==> src/rtl/deser_pkg.sv <==
// deser_pkg: shared states, frame defaults and line levels for the serial link
// Ports: none (package)
package deser_pkg;
    typedef enum logic [1:0] {HUNT, IDLE, DATA, STOP} state_t;
    localparam int DEF_WIDTH = 32;
    localparam int DEF_N_WORDS = 8;
    localparam logic START_BIT = 1'b1;
    localparam logic STOP_BIT = 1'b0;
    localparam logic LINE_IDLE = 1'b0;
endpackage

==> src/rtl/deser_frame_ctrl.sv <==
// deser_frame_ctrl: framing FSM and bit/word counters for the deserializer
// Ports: clk/rst, serial_i, enable_i in; shift_en_o, load_o (good stop),
//        frame_err_o (registered pulse), busy_o, bit_count_o, word_count_o out
module deser_frame_ctrl
    import deser_pkg::*;
#(
    parameter int WIDTH = DEF_WIDTH,
    parameter int N_WORDS = DEF_N_WORDS,
    parameter int CW = $clog2(WIDTH),
    parameter int WW = $clog2(N_WORDS)
) (
    input  logic          clk,
    input  logic          rst,
    input  logic          serial_i,
    input  logic          enable_i,
    output logic          shift_en_o,
    output logic          load_o,
    output logic          frame_err_o,
    output logic          busy_o,
    output logic [CW-1:0] bit_count_o,
    output logic [WW-1:0] word_count_o
);
    state_t state_q, state_d;
    logic [CW-1:0] bit_q, bit_d;
    logic [WW-1:0] word_q, word_d;
    logic frame_err_q;
    logic last_bit, last_word;

    assign last_bit = bit_q == CW'(WIDTH - 1);
    assign last_word = word_q == WW'(N_WORDS - 1);

    always_comb begin
        state_d = state_q;
        bit_d = bit_q;
        word_d = word_q;
        case (state_q)
            HUNT: state_d = serial_i == LINE_IDLE ? IDLE : HUNT;
            IDLE: if (enable_i && serial_i == START_BIT) begin
                state_d = DATA;
                bit_d = '0;
                word_d = '0;
            end
            DATA: begin
                // counters return to zero on the final bit so they read 0 in STOP
                bit_d = last_bit ? '0 : bit_q + 1'b1;
                word_d = last_bit ? (last_word ? '0 : word_q + 1'b1) : word_q;
                state_d = last_bit && last_word ? STOP : DATA;
            end
            STOP: state_d = serial_i == STOP_BIT ? IDLE : HUNT;
            default: state_d = HUNT;
        endcase
    end

    always_ff @(posedge clk or posedge rst) begin
        if (rst) begin
            state_q <= HUNT;
            bit_q <= '0;
            word_q <= '0;
            frame_err_q <= 1'b0;
        end else begin
            state_q <= state_d;
            bit_q <= bit_d;
            word_q <= word_d;
            frame_err_q <= state_q == STOP && serial_i != STOP_BIT;
        end
    end

    assign shift_en_o = state_q == DATA;
    assign load_o = state_q == STOP && serial_i == STOP_BIT;
    assign busy_o = state_q == DATA || state_q == STOP;
    assign frame_err_o = frame_err_q;
    assign bit_count_o = bit_q;
    assign word_count_o = word_q;
endmodule

==> src/rtl/deserializer_unit_cell.sv <==
// deserializer_unit_cell: start-bit framed serial receiver with VALID/ACK output
// Ports: CLK, RESET (async high), SERIAL_IN, ENABLE, ACK in;
//        PAR_OUT (word 1 in MSBs), VALID, OVERRUN, FRAME_ERR, BUSY,
//        BIT_COUNT, WORD_COUNT out
module deserializer_unit_cell
    import deser_pkg::*;
#(
    parameter int WIDTH = DEF_WIDTH,
    parameter int N_WORDS = DEF_N_WORDS,
    localparam int CW = $clog2(WIDTH),
    localparam int WW = $clog2(N_WORDS),
    localparam int NB = N_WORDS * WIDTH
) (
    input  logic          CLK,
    input  logic          RESET,
    input  logic          SERIAL_IN,
    input  logic          ENABLE,
    input  logic          ACK,
    output logic [NB-1:0] PAR_OUT,
    output logic          VALID,
    output logic          OVERRUN,
    output logic          FRAME_ERR,
    output logic          BUSY,
    output logic [CW-1:0] BIT_COUNT,
    output logic [WW-1:0] WORD_COUNT
);
    logic [NB-1:0] sr_q, par_q;
    logic valid_q, valid_d, overrun_q, overrun_d;
    logic shift_en, load;

    deser_frame_ctrl #(.WIDTH(WIDTH), .N_WORDS(N_WORDS), .CW(CW), .WW(WW)) u_ctrl (
        .clk(CLK),
        .rst(RESET),
        .serial_i(SERIAL_IN),
        .enable_i(ENABLE),
        .shift_en_o(shift_en),
        .load_o(load),
        .frame_err_o(FRAME_ERR),
        .busy_o(BUSY),
        .bit_count_o(BIT_COUNT),
        .word_count_o(WORD_COUNT)
    );

    // a load always leaves VALID high; ACK only clears when nothing new arrives
    assign valid_d = load || (valid_q && !ACK);
    // overrun sets only when unconsumed data is replaced without an ACK on that edge
    assign overrun_d = (load && valid_q && !ACK) || (overrun_q && !(valid_q && ACK));

    always_ff @(posedge CLK or posedge RESET) begin
        if (RESET) begin
            sr_q <= '0;
            par_q <= '0;
            valid_q <= 1'b0;
            overrun_q <= 1'b0;
        end else begin
            if (shift_en) sr_q <= {sr_q[NB-2:0], SERIAL_IN};
            if (load) par_q <= sr_q;
            valid_q <= valid_d;
            overrun_q <= overrun_d;
        end
    end

    assign PAR_OUT = par_q;
    assign VALID = valid_q;
    assign OVERRUN = overrun_q;
endmodule
==> config.mk <==
export PLATFORM = ihp-sg13g2
export DESIGN_NAME = deserializer_unit_cell
export DESIGN_NICKNAME = d
export VERILOG_FILES = /design/src/rtl/deser_pkg.sv /design/src/rtl/deser_frame_ctrl.sv /design/src/rtl/deserializer_unit_cell.sv
export SDC_FILE = /design/constraint.sdc
export NUM_CORES = 1
export LEC_CHECK = 0
export ABC_AREA = 1
export BUFFER_PORTS_ARGS = -buffer_cell sg13g2_buf_2
export CORE_MARGIN = 22
export CORE_UTILIZATION = 52
export DETAILED_ROUTE_END_ITERATION = 6
export GPL_TIMING_DRIVEN = 0
export PLACE_DENSITY = 0.78
export SKIP_LAST_GASP = 1
export SLEW_MARGIN = 20
export SYNTH_ARGS = -nofsm -noshare
export SYNTH_HDL_FRONTEND = slang
export SYNTH_SLANG_ARGS = --single-unit
==> constraint.sdc <==
create_clock -name CLK -period 11.2 [get_ports CLK]
set_input_delay 2.24 -clock CLK [delete_from_list [all_inputs] [get_ports CLK]]
set_output_delay 2.24 -clock CLK [all_outputs]
set_load 0.02 [all_outputs]
==> flow_metrics.env, run 1 <==
export IMPL_ant_nets=0
export IMPL_irDropWorstVdd_v=0.00237
export IMPL_num_tap_cells=0
export IMPL_reg2reg_slack_ns=8.79
export IMPL_hpwl_um=60900
export IMPL_required_ns=11.48
export IMPL_netlist_area_leader_share_pct=65.0
export IMPL_status="complete, but fails checks"
export IMPL_max_freq_mhz=246
export IMPL_p_clk_share_pct=29.2
export IMPL_setup_viol=0
export IMPL_cts_hold_buf=0
export IMPL_vias=15523
export IMPL_die_width_um=320
export IMPL_crit_type="primary input to flip-flop"
export IMPL_seq_power_share_pct=52.8
export IMPL_worstMarginPinSlew_ns=0.650
export IMPL_ys_flop_type="dfrbpq_1"
export IMPL_remaining_drc_errors=0
export IMPL_synth_most_common_cell="dfrbpq_1"
export IMPL_grt_pass1_wl_um=121000
export IMPL_num_antenna_cells=0
export IMPL_drv_slew=0
export IMPL_sw_frac_of_total_pct=23.1
export IMPL_slew_headroom_pct=74.1
export IMPL_wl_um=79400
export IMPL_crit_fanout=8
export IMPL_cts_resized=0
export IMPL_firstDrtPassIters=4
export IMPL_antenna_found_initial=0
export IMPL_p_per_area_nw_per_um2=132
export IMPL_cp_end_kind="flip-flop"
export IMPL_synth_top_cells_by_count="dfrbpq_1 (525), nand2_1 (267), nor2_1 (265), inv_1 (261), o21ai_1 (258)"
export IMPL_syn_inst=1978
export IMPL_fanout_violations=1
export IMPL_combinationalPowerShare_pct=18.0
export IMPL_clk_path_buf_depth=3
export IMPL_fin_crit_ns=4.06
export IMPL_syn_to_final_growth_pct=21.2
export IMPL_yosys_warnings=1
export IMPL_synthTopCellsByArea="dfrbpq_1 (65%), a21oi_2 (8.1%), o21ai_1 (5.9%), nand2_1 (4.9%), nor2_1 (4.9%)"
export IMPL_p_sw_mw=1.46
export IMPL_grt_pass1_vias=16349
export IMPL_seq_area_um2=25700
export IMPL_clock_sinks=525
export IMPL_ys_ff_latch=525
export IMPL_yosysTopAreaCell="dfrbpq_1"
export IMPL_drt_wirelength_per_cell_um=31.1
export IMPL_multiInputGateArea_um2=9990
export IMPL_numCtsBuffers=83
export IMPL_syn_area_per_cell_um2=20.0
export IMPL_cts_max_level=4
export IMPL_hold_violations=0
export IMPL_core_area_um2=75000
export IMPL_clkTransAtPathRegs_ns=0.02
export IMPL_synth_seq_area_share_pct=65.0
export IMPL_finalSetupTns_ns=0
export IMPL_cts_root_buffer="buf_8"
export IMPL_cp_arrival_ns=4.34
export IMPL_fin_crit_sh_pct=36.2
export IMPL_drive_above_1_share_pct=28.0
export IMPL_p_leak_nw=2110
export IMPL_finalNetCount=2546
export IMPL_slowest_delay_ns=0.50
export IMPL_synth_nets=1983
export IMPL_initial_core_util_pct=52.7
export IMPL_rsz0062_at_grt="false"
export IMPL_ys_types=20
export IMPL_cts_setup_buffers=0
export IMPL_cp_common_cell="buf_1"
export IMPL_crit_chain="buf_2, nor3_2, buf_8, buf_1, buf_16, buf_1, buf_8, buf_1, a21oi_2"
export IMPL_cts_tree="done"
export IMPL_dieHeight_um=320
export IMPL_hold_class="flip-flop to flip-flop"
export IMPL_row_count=72
export IMPL_utilization_pct=63.9
export IMPL_crit_buf_inv=7
export IMPL_drv_cap=0
export IMPL_first_iter_violations=723
export IMPL_syn_area_um2=39500
export IMPL_startpoint_type="primary input"
export IMPL_viasPerCell=6.08
export IMPL_grt_max_degree=17
export IMPL_fillers=3408
export IMPL_die_area_um2=102000
export IMPL_port_buffers=272
export IMPL_clk_latency_ns=0.41
export IMPL_p_int_mw=4.85
export IMPL_fin_skew_ns=0.00744
export IMPL_violations="max-fanout violations"
export IMPL_cpMaxStageDelayCell="buf_1"
export IMPL_grt_overflow_total=0
export IMPL_ios=273
export IMPL_track_usage_pct=10.0
export IMPL_gp_congestion=0.573
export IMPL_cp_top_family="buffers and inverters"
worst paths after layout:
path,startpoint,end,cells after the start
setup / recovery,SERIAL_IN,PAR_OUT[65]$_DFFE_PP0P_,9
hold / removal,sr_q[205]$_DFFE_PP0P_,sr_q[205]$_DFFE_PP0P_,2
setup reg to reg,u_ctrl.state_q[1]$_DFFE_PP0P_,PAR_OUT[65]$_DFFE_PP0P_,9
hold reg to reg,sr_q[205]$_DFFE_PP0P_,sr_q[205]$_DFFE_PP0P_,2
max in group asynchronous,RESET,sr_q[231]$_DFFE_PP0P_,8
min in group asynchronous,RESET,sr_q[96]$_DFFE_PP0P_,4
cells in the final DEF (no fill, tap or decap), drive strengths merged:
cell type	instances
a21oi	264
dfrbpq	525
o21ai	258
buf	693
nor2	266
a21o	1
nor3	4
nand2	269
inv	263
mux2	1
nand2b	3
nand3	7
final cells by class:
class | instances | share of cell area (%)
plain buffers | 117 | 4.99
clock buffers | 98 | 9.19
inverters | 263 | 3.01
multi-input cells | 1073 | 20.9
flip-flops and latches | 525 | 53.7
repair buffers | 478 | 8.27
kinds of logic after synthesis:
kind of cell	share of synthesized area (%)
AO/OA/AOI/OAI	15.0
buffers and inverters	9.70
flip-flops	65.0
multiplexers	0.0459
AND/OR/NAND/NOR	10.2
sequential cells by signal (all words and copies together) (netlist names):
register / cells
OVERRUN: 1
PAR_OUT: 256
VALID: 1
sr_q: 256
u_ctrl.bit_count_o: 5
u_ctrl.frame_err_o: 1
u_ctrl.state_q: 2
u_ctrl.word_count_o: 3
power by group through the flow:
stage,Clock (mW),Combinational (mW),Sequential (mW)
after floorplan,0,0.371,3.59
after global placement,0,1.11,3.38
after detailed placement,0,1.15,3.34
after CTS,1.84,1.17,3.33
after global routing,1.91,1.24,3.36
final,1.84,1.14,3.33
worst reg2reg max path, stage by stage, from the launching register on:
cell	delay, ns
dfrbpq_1	0.24
inv_4	0.04
nor3_2	0.12
buf_8	0.11
buf_1	0.50
buf_16	0.21
buf_1	0.44
buf_8	0.20
buf_1	0.28
a21oi_2	0.13
metrics by stage:
stage	hold slack (ns)	power, mW	area [µm²]	worst slack (ns)	instances
3_5_place_dp	0.279	4.50	43500	6.61	2456
5_1_grt	0.296	6.51	47900	6.98	2554
3_3_place_gp	0.273	4.49	42000	2.65	2250
6_report	0.288	6.30	47900	7.14	2554
4_1_cts	0.286	6.34	47900	7.06	2554
2_1_floorplan	0.267	3.96	39500	4.32	1978
per-layer routing:
| metal | global-route usage, % | routed length (µm) | vias up |
|---|---|---|---|
| Metal5 | 0 | 0 | - |
| Metal4 | 0.225 | 1490 | 0 |
| Metal3 | 15.3 | 34300 | 259 |
| Metal2 | 25.7 | 43600 | 7388 |
| Metal1 | - | - | 7876 |
No activity file was read; power rests on OpenSTA's default activity.
==> inputs of run 2 (changes only) <==
clock period = 3.25 ns   (was 11.2 ns; I/O delays follow)
==> run 2 against run 1 <==
Compared with the run above: the flow still finishes with violations (max-fanout violations); clock power grew to 3.4 times the previous value; design area hardly changed; setup slack worse by 6.4 ns; sequential share of layout area hardly changed; critical path type unchanged.
==> flow_metrics.env, run 2 (synthesis results as in run 1) <==
export IMPL_num_antenna_cells=0
export IMPL_p_leak_nw=2110
export IMPL_startpoint_type="primary input"
export IMPL_grt_pass1_wl_um=119000
export IMPL_crit_type="primary input to flip-flop"
export IMPL_final_common_cell="dfrbpq_1"
export IMPL_ant_nets=0
export IMPL_cts_root_buffer="buf_8"
export IMPL_remaining_drc_errors=0
export IMPL_clk_path_buf_depth=3
export IMPL_drv_slew=0
export IMPL_gp_congestion=0.576
export IMPL_grt_max_degree=17
export IMPL_grt_pass1_vias=16269
export IMPL_cts_setup_buffers=0
export IMPL_cts_hold_buf=0
export IMPL_final_cell_mix="dfrbpq_1 (525), buf_2 (286), nand2_1 (267)"
export IMPL_wl_um=77800
export IMPL_track_usage_pct=9.83
export IMPL_cp_arrival_ns=2.75
export IMPL_setup_viol=0
export IMPL_hpwl_um=59700
export IMPL_num_tap_cells=0
export IMPL_status="complete, but fails checks"
export IMPL_max_freq_mhz=405
export IMPL_cp_end_kind="flip-flop"
export IMPL_finalNetCount=2548
export IMPL_grt_overflow_total=0
export IMPL_viasPerCell=6.00
export IMPL_fanout_violations=1
export IMPL_p_per_area_nw_per_um2=452
export IMPL_fin_crit_ns=2.47
export IMPL_layout_setup_ws_ns=0.779
export IMPL_core_area_um2=75000
export IMPL_vias=15325
export IMPL_antenna_found_initial=0
export IMPL_clock_sinks=525
export IMPL_die_width_um=320
export IMPL_drive_above_1_share_pct=27.9
export IMPL_pre_cts_slack_ns=0.262
export IMPL_row_count=72
export IMPL_crit_fanout=8
export IMPL_irDropWorstVdd_v=0.00952
export IMPL_cts_max_level=4
export IMPL_placed_area_um2=43500
export IMPL_slowest_delay_ns=0.50
export IMPL_required_ns=3.53
export IMPL_cts_tree="done"
export IMPL_hold_violations=0
export IMPL_die_area_um2=102000
export IMPL_crit_chain="buf_2, nor3_2, buf_8, buf_1, buf_16, buf_1, buf_8, buf_1, a21oi_2"
export IMPL_ios=273
export IMPL_initial_core_util_pct=52.7
export IMPL_routed_wl_metal4_um=1250
export IMPL_worstMarginPinSlew_ns=0.646
export IMPL_clk_latency_ns=0.41
export IMPL_hold_class="flip-flop to flip-flop"
export IMPL_drt_metal2_wl_um=42600
export IMPL_numCtsBuffers=83
export IMPL_rsz0062_at_grt="false"
export IMPL_firstDrtPassIters=5
export IMPL_first_iter_violations=635
export IMPL_route_metal3_wl_um=34000
export IMPL_cp_common_cell="buf_1"
export IMPL_port_buffers=272
export IMPL_violations="max-fanout violations"
export IMPL_final_cell_area_um2=47900
export IMPL_fin_crit_sh_pct=76.0
export IMPL_cts_resized=0
export IMPL_syn_to_final_growth_pct=21.2
export IMPL_slew_headroom_pct=74.2
export IMPL_drt_wirelength_per_cell_um=30.4
export IMPL_dieHeight_um=320
export IMPL_drv_cap=0
export IMPL_fin_skew_ns=0.00844
export IMPL_cpMaxStageDelayCell="buf_1"
export IMPL_clkTransAtPathRegs_ns=0.02
==> run 2: changes by cell type in the layout (fill, tap and decap cells not counted), sizes merged <==
cell  previous run  this run
buf            693       695
==> run 2: layout make-up <==
type                            instances  area [µm²]
Clock buffer                           98        4400
Fill cell                            3413       27100
Inverter                              263        1450
Multi-Input combinational cell       1073        9990
Sequential cell                       525       25700
Buffer                                117        2390
Timing Repair Buffer                  480        3980
==> run 2: worst paths after layout <==
kind / slack (ns) / cells after the start / endpoint / start
worst max-delay path: 0.78 / 9 / PAR_OUT[55]$_DFFE_PP0P_ / SERIAL_IN
worst min-delay path: 0.29 / 2 / sr_q[203]$_DFFE_PP0P_ / sr_q[203]$_DFFE_PP0P_
worst max register to register: 0.84 / 9 / PAR_OUT[55]$_DFFE_PP0P_ / u_ctrl.state_q[1]$_DFFE_PP0P_
worst min register to register: 0.29 / 2 / sr_q[203]$_DFFE_PP0P_ / sr_q[203]$_DFFE_PP0P_
max in group asynchronous: 1.64 / 7 / sr_q[148]$_DFFE_PP0P_ / RESET
min in group asynchronous: 0.88 / 4 / sr_q[65]$_DFFE_PP0P_ / RESET
==> run 2: stage by stage <==
stage | hold WS, ns | TNS [ns] | utilization (%) | std cells | power [mW]
after floorplan | 0.267 | 0 | - | 1978 | 13.6
after global placement | 0.272 | -357.98 | 56.0 | 2250 | 15.4
after detailed placement | 0.281 | 0 | 58.0 | 2457 | 15.5
after CTS | 0.277 | 0 | 63.9 | 2555 | 21.8
after global routing | 0.298 | 0 | 63.9 | 2556 | 22.4
final | 0.286 | 0 | 63.9 | 2556 | 21.7
==> run 2: critical path, delay by kind of cell <==
kind,cells,cell delay [ns]
AO/OA/AOI/OAI,1,0.12
AND/OR/NAND/NOR,1,0.12
buffers and inverters,7,1.84
==> run 2: layer usage <==
metal / share of wire (%) / track usage (%) / vias to the layer above
Metal5: 0.057 / 0 / -
Metal4: 1.6 / 0.263 / 4
Metal3: 44 / 15.3 / 184
Metal2: 55 / 24.7 / 7258
Metal1: - / - / 7879
==> run 2: report_power, final <==
group          switching, mW  internal (mW)
Combinational           2.38           1.51
Sequential             0.589           10.9
Clock                   2.00           4.33
Total                   4.98           16.7
==> inputs of run 3 (changes only) <==
clock period = 2.05 ns   (was 3.25 ns; I/O delays follow)
==> run 3 against run 2 <==
Compared with the run above: the run still ends with max-fanout violations unresolved; critical path depth is the same; sequential share of layout area is essentially flat; combinational power grew 60%; utilization is essentially flat; register-to-register slack lost 0.59 ns; cell count is the same; setup slack lost 0.53 ns; sequential power grew 58%; count of clock-buffer cells in the layout is the same; die area is the same; clock power grew 58%; first-iteration DRC count grew 12%.
==> flow_metrics.env, run 3 (synthesis results as in run 1) <==
export IMPL_num_antenna_cells=0
export IMPL_multiInputGateArea_um2=9990
export IMPL_final_cell_area_um2=48000
export IMPL_power_mw=34.4
export IMPL_crit_type="flip-flop to flip-flop"
export IMPL_cp_end_kind="flip-flop"
export IMPL_gp_congestion=0.575
export IMPL_core_area_um2=75000
export IMPL_grt_pass1_wl_um=120000
export IMPL_track_usage_pct=9.95
export IMPL_fin_crit_sh_pct=87.7
export IMPL_row_count=72
export IMPL_hpwl_um=60700
export IMPL_status="complete, but fails checks"
export IMPL_reg2regPathDepth=9
export IMPL_finalSetupTns_ns=0
export IMPL_clk_path_buf_depth=3
export IMPL_hold_violations=0
export IMPL_max_freq_mhz=556
export IMPL_p_per_area_nw_per_um2=717
export IMPL_cts_tree="done"
export IMPL_wl_um=78700
export IMPL_ant_nets=0
export IMPL_cts_max_level=4
export IMPL_clk_latency_ns=0.41
export IMPL_hold_class="primary input to flip-flop"
export IMPL_syn_to_final_growth_pct=21.3
export IMPL_cts_setup_buffers=0
export IMPL_grt_pass1_vias=16187
export IMPL_vias=15506
export IMPL_crit_fanout=8
export IMPL_viasPerCell=6.07
export IMPL_numCtsBuffers=83
export IMPL_final_cell_mix="dfrbpq_1 (525), buf_2 (292), nand2_1 (267)"
export IMPL_finalNetCount=2548
export IMPL_required_ns=2.33
export IMPL_drv_slew=0
export IMPL_slew_headroom_pct=83.8
export IMPL_p_leak_nw=2110
export IMPL_antenna_found_initial=0
export IMPL_port_buffers=272
export IMPL_placed_area_um2=43500
export IMPL_startpoint_type="flip-flop"
export IMPL_die_width_um=320
export IMPL_reg2reg_slack_ns=0.25
export IMPL_cts_root_buffer="buf_8"
export IMPL_ios=273
export IMPL_hold_path_startpoint="ACK"
export IMPL_fanout_violations=1
export IMPL_firstDrtPassIters=4
export IMPL_fin_skew_ns=0.00611
export IMPL_remaining_drc_errors=0
export IMPL_fillers=3393
export IMPL_r2r_start="u_ctrl.state_q[1]$_DFFE_PP0P_"
export IMPL_setup_viol=0
export IMPL_grt_overflow_total=0
export IMPL_worstMarginPinSlew_ns=0.406
export IMPL_whs_ns=0.154
export IMPL_initial_core_util_pct=52.7
export IMPL_rsz0062_at_grt="false"
export IMPL_drt_wirelength_per_cell_um=30.8
export IMPL_layout_setup_ws_ns=0.252
export IMPL_holdPathStages=2
export IMPL_first_iter_violations=714
export IMPL_final_common_cell="dfrbpq_1"
export IMPL_drv_cap=0
export IMPL_irDropWorstVdd_v=0.0164
export IMPL_die_area_um2=102000
export IMPL_clkTransAtPathRegs_ns=0.02
export IMPL_seq_area_um2=25700
export IMPL_drive_above_1_share_pct=28.2
export IMPL_grt_max_degree=17
export IMPL_violations="max-fanout violations"
export IMPL_num_tap_cells=0
export IMPL_worstReg2RegEnd="sr_q[234]$_DFFE_PP0P_"
export IMPL_dieHeight_um=320
export IMPL_cp_arrival_ns=2.08
export IMPL_pre_cts_slack_ns=-0.701
export IMPL_fin_crit_ns=1.80
export IMPL_clock_sinks=525
export IMPL_min_to="OVERRUN$_DFF_PP0_"
[run 3: what timing repair did]
action / 4_1_cts / 5_1_grt
gates cloned: 0 / 0
endpoints found under the hold margin: 0 / 0
setup endpoints to repair: 231 / 94
resized for setup: 5 / 3
pin swaps: 0 / 0
hold buffers: 0 / 0
[run 3: how the worst max path moves through the flow]
| stage | startpoint | endpoint | slack, ns | cells past startpoint |
|---|---|---|---|---|
| floorplan | RESET | OVERRUN$_DFF_PP0_ | 0.28 | 1 |
| global placement | RESET | PAR_OUT[99]$_DFFE_PP0P_ | -0.50 | 2 |
| detailed placement | SERIAL_IN | PAR_OUT[65]$_DFFE_PP0P_ | -0.70 | 9 |
| CTS | u_ctrl.state_q[1]$_DFFE_PP0P_ | PAR_OUT[1]$_DFFE_PP0P_ | 0.009 | 10 |
| global route | u_ctrl.state_q[1]$_DFFE_PP0P_ | PAR_OUT[49]$_DFFE_PP0P_ | 0.09 | 9 |
| finish | u_ctrl.state_q[1]$_DFFE_PP0P_ | sr_q[234]$_DFFE_PP0P_ | 0.25 | 9 |
[run 3: cell type report]
cell class	count	area share, %
Buffer	117	4.99
Clock buffer	98	9.18
Inverter	263	3.03
Multi-Input combinational cell	1073	20.8
Sequential cell	525	53.6
Timing Repair Buffer	480	8.33
[run 3: where the power goes]
part / total [mW] / switching, mW / internal, mW
registers: 18.2 / 0.924 / 17.2
logic: 6.21 / 3.83 / 2.38
clock network: 10.0 / 3.15 / 6.86
[run 3: worst max-delay path, stage by stage (launching register included)]
cell and delay (ns):
dfrbpq_1 0.22, nand2_2 0.06, buf_8 0.08, buf_8 0.07, buf_1 0.21, buf_8 0.15
buf_1 0.33, buf_4 0.22, buf_1 0.20, o21ai_1 0.12
[run 3: routing by layer]
metal	global-route usage [%]	routed length, µm	up-vias
Metal5	0	12	-
Metal4	0.175	1710	2
Metal3	15.4	34300	277
Metal2	25.2	42600	7331
Metal1	-	-	7896
[run 3: stage by stage]
step           utilization [%]  cells
3_3_place_gp              56.0   2250
5_1_grt                   64.0   2556
2_1_floorplan                -   1978
3_5_place_dp              58.1   2458
4_1_cts                   63.9   2556
6_report                  64.0   2556
